<file path="config.mk">
export PLATFORM = asap7
export DESIGN_NAME = rf_hazard_ctrl
export DESIGN_NICKNAME = d
export VERILOG_FILES = /design/src/rtl/rf_pkg.sv /design/src/rtl/rf_scoreboard.sv /design/src/rtl/rf_hazard_ctrl.sv
export SDC_FILE = /design/constraint.sdc
export NUM_CORES = 1
export LEC_CHECK = 0
export ABC_CLOCK_PERIOD_IN_PS = 2890
export BUFFER_PORTS_ARGS = -buffer_cell BUFx2_ASAP7_75t_R
export CAP_MARGIN = 20
export CORE_UTILIZATION = 45
export CORNER = TC
export DETAILED_ROUTE_END_ITERATION = 12
export PLACE_DENSITY = 0.77
export SKIP_CTS_REPAIR_TIMING = 1
export SLEW_MARGIN = 10
export SYNTH_ARGS = -nofsm -noshare
export SYNTH_HDL_FRONTEND = slang
export SYNTH_SLANG_ARGS = --single-unit
</file>
<file path="constraint.sdc">
# times in ps, capacitances in fF
create_clock -name i_clk -period 2890 [get_ports i_clk]
set_input_delay 867 -clock i_clk [delete_from_list [all_inputs] [get_ports i_clk]]
set_output_delay 867 -clock i_clk [all_outputs]
set_load 5 [all_outputs]
</file>
<file path="src/rtl/rf_pkg.sv">
// Shared types and constants for the register-file issue/writeback scheduler.
// Register index type, control FSM states and a small index helper.
package rf_pkg;

   localparam int XLEN   = 32;
   localparam int NREG   = 32;
   localparam int REG_AW = 5;
   localparam int CNT_W  = 4;

   typedef logic [REG_AW-1:0] reg_idx_t;

   typedef enum logic {
      RUN   = 1'b0,
      DRAIN = 1'b1
   } ctrl_state_t;

   function automatic logic nz(input reg_idx_t idx);
      return idx != '0;
   endfunction

endpackage

</file>
<file path="src/rtl/rf_scoreboard.sv">
// Per-register busy scoreboard and outstanding-write counter.
// Also latches a sticky error on writeback to a register that is not busy.
module rf_scoreboard #(
   parameter int NREG    = rf_pkg::NREG,
   parameter int MAX_OUT = 4
) (
   input  logic                         i_clk,
   input  logic                         i_reset,
   input  logic                         i_set_en,
   input  logic [rf_pkg::REG_AW-1:0]    i_set_rd,
   input  logic                         i_wb_valid,
   input  logic [rf_pkg::REG_AW-1:0]    i_wb_rd,
   output logic [NREG-1:0]              o_wb_clr,
   output logic [NREG-1:0]              o_busy_mask,
   output logic [rf_pkg::CNT_W-1:0]     o_out_cnt,
   output logic [rf_pkg::CNT_W-1:0]     o_cnt_next,
   output logic                         o_wb_err
);

   import rf_pkg::*;

   logic [NREG-1:0]  r_busy;
   logic [CNT_W-1:0] r_cnt;
   logic             r_err;

   logic [NREG-1:0]  w_wb_clr;
   logic [NREG-1:0]  w_set;
   logic [NREG-1:0]  w_busy_next;
   logic [CNT_W-1:0] w_cnt_next;
   logic             w_wb_hit;
   logic             w_busy_hit;
   logic             w_dec;

   assign w_wb_hit   = i_wb_valid & nz(i_wb_rd);
   assign w_busy_hit = r_busy[i_wb_rd];
   assign w_dec      = w_wb_hit & w_busy_hit;

   assign w_wb_clr = w_wb_hit ? (NREG'(1) << i_wb_rd) : '0;
   assign w_set    = (i_set_en & nz(i_set_rd)) ? (NREG'(1) << i_set_rd) : '0;

   // Set is applied after clear so a same-cycle retire/reissue stays busy.
   assign w_busy_next = ((r_busy & ~w_wb_clr) | w_set) & ~NREG'(1);

   assign w_cnt_next = r_cnt + CNT_W'(i_set_en) - CNT_W'(w_dec);

   always_ff @(posedge i_clk) begin
      if (i_reset) begin
         r_busy <= '0;
         r_cnt  <= '0;
         r_err  <= 1'b0;
      end else begin
         r_busy <= w_busy_next;
         r_cnt  <= w_cnt_next;
         if (w_wb_hit & ~w_busy_hit) begin
            r_err <= 1'b1;
         end
      end
   end

   assign o_wb_clr    = w_wb_clr;
   assign o_busy_mask = r_busy;
   assign o_out_cnt   = r_cnt;
   assign o_cnt_next  = w_cnt_next;
   assign o_wb_err    = r_err;

endmodule

</file>
<file path="src/rtl/rf_hazard_ctrl.sv">
// Issue/writeback scheduler for the RV32I register file: RAW/WAW stalls,
// same-cycle writeback forwarding, RF port control and a drain handshake.
module rf_hazard_ctrl #(
   parameter int XLEN    = rf_pkg::XLEN,
   parameter int NREG    = rf_pkg::NREG,
   parameter int MAX_OUT = 4
) (
   input  logic                         i_clk,
   input  logic                         i_reset,
   input  logic                         i_issue_valid,
   output logic                         o_issue_ready,
   input  logic [rf_pkg::REG_AW-1:0]    i_issue_rs1,
   input  logic [rf_pkg::REG_AW-1:0]    i_issue_rs2,
   input  logic                         i_issue_use_rs1,
   input  logic                         i_issue_use_rs2,
   input  logic [rf_pkg::REG_AW-1:0]    i_issue_rd,
   input  logic                         i_issue_wr,
   input  logic                         i_wb_valid,
   input  logic [rf_pkg::REG_AW-1:0]    i_wb_rd,
   input  logic [XLEN-1:0]              i_wb_data,
   input  logic                         i_flush_req,
   output logic                         o_flush_done,
   output logic                         o_rf_re1,
   output logic                         o_rf_re2,
   output logic [rf_pkg::REG_AW-1:0]    o_rf_ra1,
   output logic [rf_pkg::REG_AW-1:0]    o_rf_ra2,
   output logic                         o_rf_we,
   output logic [rf_pkg::REG_AW-1:0]    o_rf_wa,
   output logic [XLEN-1:0]              o_rf_wdata,
   output logic                         o_fwd1,
   output logic                         o_fwd2,
   output logic [NREG-1:0]              o_busy_mask,
   output logic [rf_pkg::CNT_W-1:0]     o_out_cnt,
   output logic                         o_wb_err
);

   import rf_pkg::*;

   ctrl_state_t      r_state;
   ctrl_state_t      w_state_next;
   logic             w_flush_done;

   logic [NREG-1:0]  w_wb_clr;
   logic [NREG-1:0]  w_busy;
   logic [NREG-1:0]  w_busy_eff;
   logic [CNT_W-1:0] w_cnt;
   logic [CNT_W-1:0] w_cnt_next;
   logic             w_wb_err;

   logic             w_rs1_nz;
   logic             w_rs2_nz;
   logic             w_wr_nz;
   logic             w_hazard;
   logic             w_room;
   logic             w_ready;
   logic             w_set_en;

   rf_scoreboard #(
      .NREG    (NREG),
      .MAX_OUT (MAX_OUT)
   ) u_sb (
      .i_clk       (i_clk),
      .i_reset     (i_reset),
      .i_set_en    (w_set_en),
      .i_set_rd    (i_issue_rd),
      .i_wb_valid  (i_wb_valid),
      .i_wb_rd     (i_wb_rd),
      .o_wb_clr    (w_wb_clr),
      .o_busy_mask (w_busy),
      .o_out_cnt   (w_cnt),
      .o_cnt_next  (w_cnt_next),
      .o_wb_err    (w_wb_err)
   );

   assign w_rs1_nz   = nz(i_issue_rs1);
   assign w_rs2_nz   = nz(i_issue_rs2);
   assign w_wr_nz    = i_issue_wr & nz(i_issue_rd);
   // A register retiring this cycle no longer blocks a consumer.
   assign w_busy_eff = w_busy & ~w_wb_clr;

   assign w_hazard = (i_issue_use_rs1 & w_rs1_nz & w_busy_eff[i_issue_rs1])
                   | (i_issue_use_rs2 & w_rs2_nz & w_busy_eff[i_issue_rs2])
                   | (w_wr_nz & w_busy_eff[i_issue_rd]);

   assign w_room  = w_cnt < CNT_W'(MAX_OUT);
   assign w_ready = ~i_reset & (r_state == RUN) & ~w_hazard
                  & (w_room | ~w_wr_nz);

   assign w_set_en = i_issue_valid & w_ready & w_wr_nz;

   always_ff @(posedge i_clk) begin
      if (i_reset) begin
         r_state <= RUN;
      end else begin
         r_state <= w_state_next;
      end
   end

   always_comb begin
      w_state_next = r_state;
      w_flush_done = 1'b0;
      unique case (r_state)
         RUN: begin
            if (i_flush_req) begin
               w_state_next = DRAIN;
            end
         end
         DRAIN: begin
            if (w_cnt_next == '0) begin
               w_state_next = RUN;
               w_flush_done = 1'b1;
            end
         end
         default: w_state_next = RUN;
      endcase
   end

   assign o_issue_ready = w_ready;
   assign o_flush_done  = w_flush_done & ~i_reset;

   assign o_fwd1 = i_issue_valid & i_issue_use_rs1 & w_rs1_nz
                 & w_wb_clr[i_issue_rs1];
   assign o_fwd2 = i_issue_valid & i_issue_use_rs2 & w_rs2_nz
                 & w_wb_clr[i_issue_rs2];

   assign o_rf_ra1 = i_issue_rs1;
   assign o_rf_ra2 = i_issue_rs2;
   assign o_rf_re1 = i_issue_valid & i_issue_use_rs1 & ~i_reset;
   assign o_rf_re2 = i_issue_valid & i_issue_use_rs2 & ~i_reset;

   assign o_rf_we    = i_wb_valid & nz(i_wb_rd) & ~i_reset;
   assign o_rf_wa    = i_wb_rd;
   assign o_rf_wdata = i_wb_data;

   assign o_busy_mask = w_busy;
   assign o_out_cnt   = w_cnt;
   assign o_wb_err    = w_wb_err;

endmodule
</file>
Yosys cells after proc, flatten, opt, wreduce, memory -nomap -nowiden --
Cells that the tools add are included.
Operators by class: add/subtract/negate cells 2, order comparisons 5, shift-type cells 2, mux-type cells 19, bitwise gates (word level) 36, reduce and logical (&&, ||, !) cells 5
Operators by type and width (count):
- 32-bit 2-to-1 mux | 2
- 1-bit by 5-bit << shifter with 32-bit output (first input constant) | 2
- 32-bit bitwise AND | 1
- 32-bit inverter | 1
- 32-bit bitwise OR | 1
- 1-bit binary-select mux with 5-bit select | 6
- 1-bit bitwise AND | 25
- 5-bit by 6-bit less-than comparator with 1-bit output (second input constant) | 4
- 5-bit nonzero test | 4
- 1-bit 2-to-1 mux | 10
- 1-bit inverter | 5
- 4-bit by 1-bit adder with 4-bit output | 1
- 4-bit zero test | 1
- 4-bit by 3-bit less-than comparator with 1-bit output (second input constant) | 1
- 4-bit by 1-bit subtractor with 4-bit output | 1
- 1-bit bitwise OR | 3
- 1-bit case mux with 2 select lines | 1
Storage, ports and cells: bits in registers 38, output and inout bits 91

Longest topological paths before layout --
Gate-level depths: netlist (run 1).
depth in word-level cells 21, mapped depth 19, gate-level depth less buffers 16

By module --
From an unflattened synthesis (run 1), not the netlist that was laid out.
Unflattened totals: cells, all modules 727, area total of the unflattened synthesis 72.186 sq um
Modules (own cells, without submodules):
- rf_scoreboard | instances 1, cells an instance 314, area each 36.406 sq um, sequential area each 10.498 sq um
- rf_hazard_ctrl | instances 1, cells an instance 413, area each 35.779 sq um, sequential area each 0.292 sq um

Least setup slack after synthesis (run 1) --
No wires, ideal clock.
kind input port to output port, start point input port i_wb_rd[2] (netlist name), end point output port o_flush_done, arrival time 1392.1 ps, required time 2023.0 ps, setup slack 630.9 ps, stages on the path 19, buffers on the path 3, cell sequence BUFx3 -> NOR2x1 -> BUFx2 -> AND3x1 -> OR2x2 -> OA211x2 -> OR4x1 -> OA211x2 -> NAND3x1 -> OA21x2 -> BUFx2 -> OAI21x1 -> FAx1 -> XNOR2x2 -> XNOR2x2 -> AND3x1 -> AND3x1 -> OR2x2 -> AND3x1
On the way: cells in the longest elaborated chain, start to end 21, elaborated cells on any way between the ends 31, those cells by class add/sub (2); shift (1); mux (11); bitwise (15); reduce/logical (2)
RTL lines:
- from (decl) | line rf_hazard_ctrl.sv:19 | input logic [rf_pkg::REG_AW-1:0] i_wb_rd,
- 5-bit nonzero test | line rf_pkg.sv:18 | return idx != '0;
- 1-bit bitwise AND | line rf_scoreboard.sv:34 | assign w_wb_hit = i_wb_valid & nz(i_wb_rd);
- 32-bit 2-to-1 mux | line rf_scoreboard.sv:38 | assign w_wb_clr = w_wb_hit ? (NREG'(1) << i_wb_rd) : '0;
- 32-bit inverter | line rf_hazard_ctrl.sv:79 | assign w_busy_eff = w_busy & ~w_wb_clr;
- 32-bit bitwise AND | line rf_hazard_ctrl.sv:79
- 1-bit binary-select mux with 5-bit select (on tied branches) | line rf_hazard_ctrl.sv:81, rf_hazard_ctrl.sv:82
- 1-bit 2-to-1 mux (on tied branches) | line rf_hazard_ctrl.sv:81, rf_hazard_ctrl.sv:82
- 1-bit bitwise AND (on tied branches) | line rf_hazard_ctrl.sv:81, rf_hazard_ctrl.sv:82
- [4 not listed]
- 1-bit bitwise AND | line rf_hazard_ctrl.sv:87 | & (w_room | ~w_wr_nz);
- 1-bit bitwise AND (2 in a row) | line rf_hazard_ctrl.sv:89 | assign w_set_en = i_issue_valid & w_ready & w_wr_nz;
- 4-bit by 1-bit adder with 4-bit output | line rf_scoreboard.sv:44 | assign w_cnt_next = r_cnt + CNT_W'(i_set_en) - CNT_W'(w_dec);
- 4-bit by 1-bit subtractor with 4-bit output (*) | line rf_scoreboard.sv:44
- 4-bit zero test (*) | line rf_hazard_ctrl.sv:109 | if (w_cnt_next == '0) begin
- 1-bit 2-to-1 mux (*) | line rf_hazard_ctrl.sv:109
- 1-bit 2-to-1 mux (*) | line rf_hazard_ctrl.sv:102 | unique case (r_state)
- 1-bit bitwise AND (*) | line rf_hazard_ctrl.sv:119 | assign o_flush_done = w_flush_done & ~i_reset;
- to (decl) | line rf_hazard_ctrl.sv:22 | output logic o_flush_done,
Mark *: on every way between the ends. The rest lies on a longest branch, timed or not. The select of a mux whose other input is x is not followed.

Worst setup path in the final report (run 1) --
start point input port i_wb_rd[0] (netlist name), end point output port o_flush_done
Same word-level chain as after synthesis.

==> impl_metrics.yaml, run 1 <==
drt:
  avgViaCountPerCell: 9.06
  vias: 6657
  ant_nets: 0
  wire_per_inst_um: 2.94
  drtIter0Drc: 305
  finalWirelength_mm: 2.16
  drc: 0
  drt_first_pass_iters: 4
clock_tree:
  numCtsBuffers: 5
  clkTransAtPathRegs_ps: 23
  clockBufferDepth: 2
  cts-root-buf: "BUFx4"
  clk_latency_ps: 58
  cts.sinks: 37
  ctsHtreeMaxLevel: 2
  cts_tree: "built"
worst_setup_path:
  reg2reg_slack_ps: 2345
  setup.worst_path.end_class: "output port"
  slowest_delay_ps: 79
  r2r-start: "u_sb.o_busy_mask[22]"
  critPathArrivalTime_ps: 1515
  cp-start-kind: "primary input"
  cp_common_cell: "AND3x1"
  crit_start: "i_wb_rd[0]"
  worstPathCellList: "BUFx2 -> INVx1 -> OR5x1 -> AO21x1 -> AND5x1 -> AO221x1 -> AOI22x1 -> AND5x1 -> AND4x1 -> OAI21x1 -> FAx1 -> XNOR2x2 -> XNOR2x2 -> AND3x1 -> AND3x1 -> OR2x2 -> AND3x1 -> BUFx2"
  worstRegToRegCells: 16
  worstSetupPathType: "in2out"
  slowest_stage: "OR5x1"
  r2r_end: "r_state"
  critical_path.max_fanout: 22
  worstPathRequired_ps: 2023
synthesis:
  yosysSeqAreaShare_pct: 15.8
  synth_nets: 706
  avgSynthCellArea_um2: 0.106
  synthCells: 645
  synth_common_cells: "BUFx2, INVx1, OR3x1"
  yosysTopAreaCell: "DFFHQNx1"
  post-synth-top-count-cell: "BUFx2"
  synth_seq_cells: 37
  synth.area.top_cells: "DFFHQNx1, BUFx2, OR3x1, AND2x2, AND3x1"
  ys_warn_count: 1
  synth_area_um2: 68.4
  yosysTopAreaCellShare_pct: 15.8
  synth_cell_type_count: 42
  synthFlopType: "DFFHQNx1"
  async_reset_ff_share_pct: 0
sta:
  fin_skew_ps: 4.00
  drv_slew: 0
  relSlewSlack_pct: 38.3
  fin_crit_ps: 2382
  setup_violations: 0
  fin_tns_setup_ps: 0
  worst_pin_slew_ps: 198
  max_freq_mhz: 420
  fin_crit_sh_pct: 82.4
  rsz0062_at_grt: "false"
  hold_viol: 0
global_route:
  grt_pass1_wl_mm: 3.25
  grt_usage_pct: 12.4
  grt_start_max_net_pins: 38
  grt_overflow: 0
  grt_pass1_vias: 6003
min_path:
  hold_depth: 2
  min_to: "u_sb.o_wb_err"
  min_path_type: "reg2reg"
  worstHoldStart: "u_sb.o_wb_err"
final_layout:
  drive_above_1_share_pct: 35.3
  diodes: 0
  nets: 706
  areaGrowthSynthToFinish_pct: 3.68
  fin_util_pct: 47.6
  finalInstanceArea_um2: 71.0
placement:
  hpwl_mm: 1.65
  place_congestion: 0.700
  dpl_cell_area_um2: 70.3
  io_buffers: 85
floorplan:
  die-area_um2: 205
  dieHeight_um: 14.3
  rows: 45
  io_pins: 151
  core-area_um2: 149
  initial_core_util_pct: 46.0
  fp.dieW_um: 14.3
outcome:
  status: "complete, no violations"
job:
  maxCapViolCount: 0
power_and_ir_drop:
  powerDensity_mw_per_mm2: 626
  leakagePower_uw: 0.0614
  irDropWorstVdd_uv: 170
## flip-flops by register name, summed over array words and instances (netlist names)
register / count
u_sb.o_busy_mask: 31
u_sb.o_out_cnt: 4
r_state: 1
u_sb.o_wb_err: 1
## metrics by stage
| stage | power [uW] | std cells | setup slack [ps] | hold WS, ps |
|---|---|---|---|---|
| finish | 44.4 | 735 | 508 | 66.8 |
| global route | 45.3 | 735 | 492 | 69.9 |
| CTS | 44.1 | 735 | 519 | 66.7 |
| detailed placement | 35.5 | 728 | 520 | 66.4 |
| global placement | 35.3 | 728 | 533 | 66.4 |
| floorplan | 34.6 | 645 | 631 | 64.8 |
## cell type report
type	count	area, um^2
inverters	64	2.81
well taps	90	2.62
fillers	792	78.0
flip-flops and latches	37	10.8
clock buffers	7	0.700
repair buffers	85	6.20
tie cells	1	0.0437
multi-input cells	451	47.8
## worst max path at each step
stage                               to  slack, ps  cells past startpoint
after floorplan           o_flush_done        631                     19
after global placement    o_flush_done        533                     18
after detailed placement  o_flush_done        520                     18
after CTS                 o_flush_done        519                     18
after global routing      o_flush_done        492                     18
final                     o_flush_done        508                     18
## routing by layer
metal | wire length (um) | GRT usage (%) | part of all wire [%] | vias up
M1 | - | - | - | 2283
M2 | 653 | 26.4 | 30 | 3284
M3 | 961 | 23.4 | 44 | 848
M4 | 371 | 4.74 | 17 | 212
M5 | 164 | 5.85 | 7.6 | 30
M6 | 9 | 0.434 | 0.42 | 0
M7 | 0 | 0 | 0 | -
## cells in the final DEF, fill, tap and decap left out, types with 27 or more instances in the layout
cell       n
OR3x1     47
DFFHQNx1  37
AND3x1    37
AO21x1    35
NOR2x1    30
BUFx2     86
NAND2x1   37
AND2x2    39
INVx1     63
OA21x2    27
## power breakdown
group	internal [uW]	switching (uW)	leakage, uW	total, uW
Clock	4.10	5.11	0.000801	9.22
Sequential	15.9	0.636	0.00813	16.5
Combinational	7.12	11.5	0.0525	18.7
Total	27.1	17.2	0.0614	44.4
## kinds of logic after synthesis
group / share of synthesized area [%]
buffers and inverters: 14.3
AO/OA/AOI/OAI: 30.0
other: 0.0639
adder cells (fa/ha/maj): 0.298
flip-flops: 15.8
XOR/XNOR: 2.11
AND/OR/NAND/NOR: 37.4
## worst max-delay path, delay by kind of cell
kind	cells	cell delay, ps
buffers and inverters	3	143
and+or+nand+nor	8	291
xor gates and xnor gates	2	72
adders and majority gates	1	30
AOI/OAI and AO/OA	4	106
(Power assumes the default switching activity.)
==> run 2: changes to the inputs <==
Settings changed: ABC_CLOCK_PERIOD_IN_PS 2890 to 1936, PLACE_DENSITY 0.77 to 0.8.
Clock period 2890 ps to 1936 ps, I/O delays scaled along.
==> run 2 against run 1 <==
  * First-iteration DRC count is 20% lower
  * Register-to-register slack worse by 950 ps
  * Via count is 3.1% higher
  * Largest power group unchanged
  * Clock skew is 1.5 ps higher
  * Sequential share of layout area is 0.11 points lower
==> impl_metrics.yaml, run 2 (synthesis results as in run 1) <==
sta:
  fin_crit_sh_pct: 93.6
  rsz0062_at_grt: "false"
  fin_tns_setup_ps: 0
  fin_skew_ps: 5.52
  fin_crit_ps: 1812
  max_freq_mhz: 552
  worst_pin_slew_ps: 204
  setup_violations: 0
  drv_slew: 0
  hold_viol: 0
  relSlewSlack_pct: 36.3
  hold_slack_ps: 66.6
drt:
  finalWirelength_mm: 2.18
  drtIter0Drc: 245
  drt_first_pass_iters: 4
  drt-m2-wl_um: 613
  m3WireLength_um: 980
  wire_per_inst_um: 2.95
  avgViaCountPerCell: 9.31
  ant_nets: 0
  vias: 6862
  dr_wl_m4_um: 400
  drc: 0
min_path:
  worstHoldStart: "u_sb.o_wb_err"
  hold_depth: 2
  min_path_type: "reg2reg"
  min_to: "u_sb.o_wb_err"
worst_setup_path:
  cp-start-kind: "primary input"
  worstSetupPathType: "in2out"
  reg2reg_slack_ps: 1391
  r2r_end: "r_state"
  critical_path.max_fanout: 22
  worstPathRequired_ps: 1355
  worstRegToRegCells: 16
  r2r-start: "u_sb.o_busy_mask[22]"
  critPathArrivalTime_ps: 1231
  setup.worst_path.end_class: "output port"
global_route:
  grt_pass1_vias: 5960
  grt_start_max_net_pins: 38
  grt_pass1_wl_mm: 3.20
  grt_usage_pct: 12.1
  grt_overflow: 0
placement:
  hpwl_mm: 1.67
  dpl_cell_area_um2: 70.3
  place_congestion: 0.686
  io_buffers: 85
  place_inst: 729
floorplan:
  dieHeight_um: 14.3
  fp.dieW_um: 14.3
  core-area_um2: 149
  initial_core_util_pct: 46.0
  io_pins: 151
  rows: 45
  die-area_um2: 205
clock_tree:
  ctsHtreeMaxLevel: 2
  cts_tree: "built"
  cts-root-buf: "BUFx4"
  cts.sinks: 37
  numCtsBuffers: 5
  clockBufferDepth: 2
  clk_latency_ps: 59
  clkTransAtPathRegs_ps: 27
final_layout:
  diodes: 0
  drive_above_1_share_pct: 35.5
  finalNonFillerCells: 737
  largest_reg_flops: 31
  nets: 707
  areaGrowthSynthToFinish_pct: 4.45
  mostFrequentLayoutCell: "BUFx2"
  fin_util_pct: 48.0
  fillers: 757
  finalInstanceArea_um2: 71.5
  layout_common_cells: "BUFx2, INVx1, OR3x1"
power_and_ir_drop:
  powerDensity_mw_per_mm2: 1010
  leakagePower_uw: 0.0622
  irDropWorstVdd_uv: 479
job:
  maxCapViolCount: 0
outcome:
  status: "complete, no violations"
## run 2: cell types whose count changed in the layout (fill, tap and decap cells not counted), sizes merged
cell	change
BUF	+1
INV	+1
## run 2: how the worst max path moves through the flow
stage	end	from	slack, ps	depth (start not counted)
3_3_place_gp	o_flush_done	i_wb_rd[0]	151	18
6_report	o_flush_done	i_wb_rd[0]	124	18
2_1_floorplan	o_flush_done	i_wb_rd[2]	249	19
5_1_grt	o_flush_done	i_wb_rd[0]	110	18
4_1_cts	o_flush_done	i_wb_rd[0]	139	18
3_5_place_dp	o_flush_done	i_wb_rd[0]	140	18
## run 2: power breakdown
group	total, uW	switching, uW	internal (uW)
sequential	24.7	1.01	23.7
combinational	27.8	17.1	10.7
clock	19.4	8.49	11.0
## run 2: area by class of cell
cell class	count	area (um^2)	area share (%)
clock buffers	7	1.06	1.49
clock inverters	1	0.0729	0.102
inverters	64	2.81	3.94
multi-input cells	451	47.8	66.9
flip-flops and latches	37	10.8	15.1
well taps	90	2.62	3.67
tie cells	1	0.0437	0.0612
repair buffers	86	6.28	8.79
## run 2: metrics by stage
stage          worst slack, ps  total power [uW]
6_report                   124              72.0
3_5_place_dp               140              52.9
2_1_floorplan              249              51.7
4_1_cts                    139              71.4
3_3_place_gp               151              52.6
5_1_grt                    110              73.3
## run 2: worst max-delay path, cell delays in order
cell     delay (ps)
BUFx2            46
INVx1            69
OR5x1            78
AO21x1           29
AND5x1           26
AO221x1          35
AOI22x1          23
AND5x1           45
AND4x1           44
OAI21x1          19
FAx1             29
XNOR2x2          41
XNOR2x2          30
AND3x1           29
AND3x1           26
OR2x2            22
AND3x1           24
BUFx2            27
## run 2: layer usage
metal	share of wire [%]	GRT usage [%]
M2	28	25.0
M3	45	23.6
M6	0.46	0.248
M7	0	0.0276
M4	18	5.14
M5	7.8	5.49
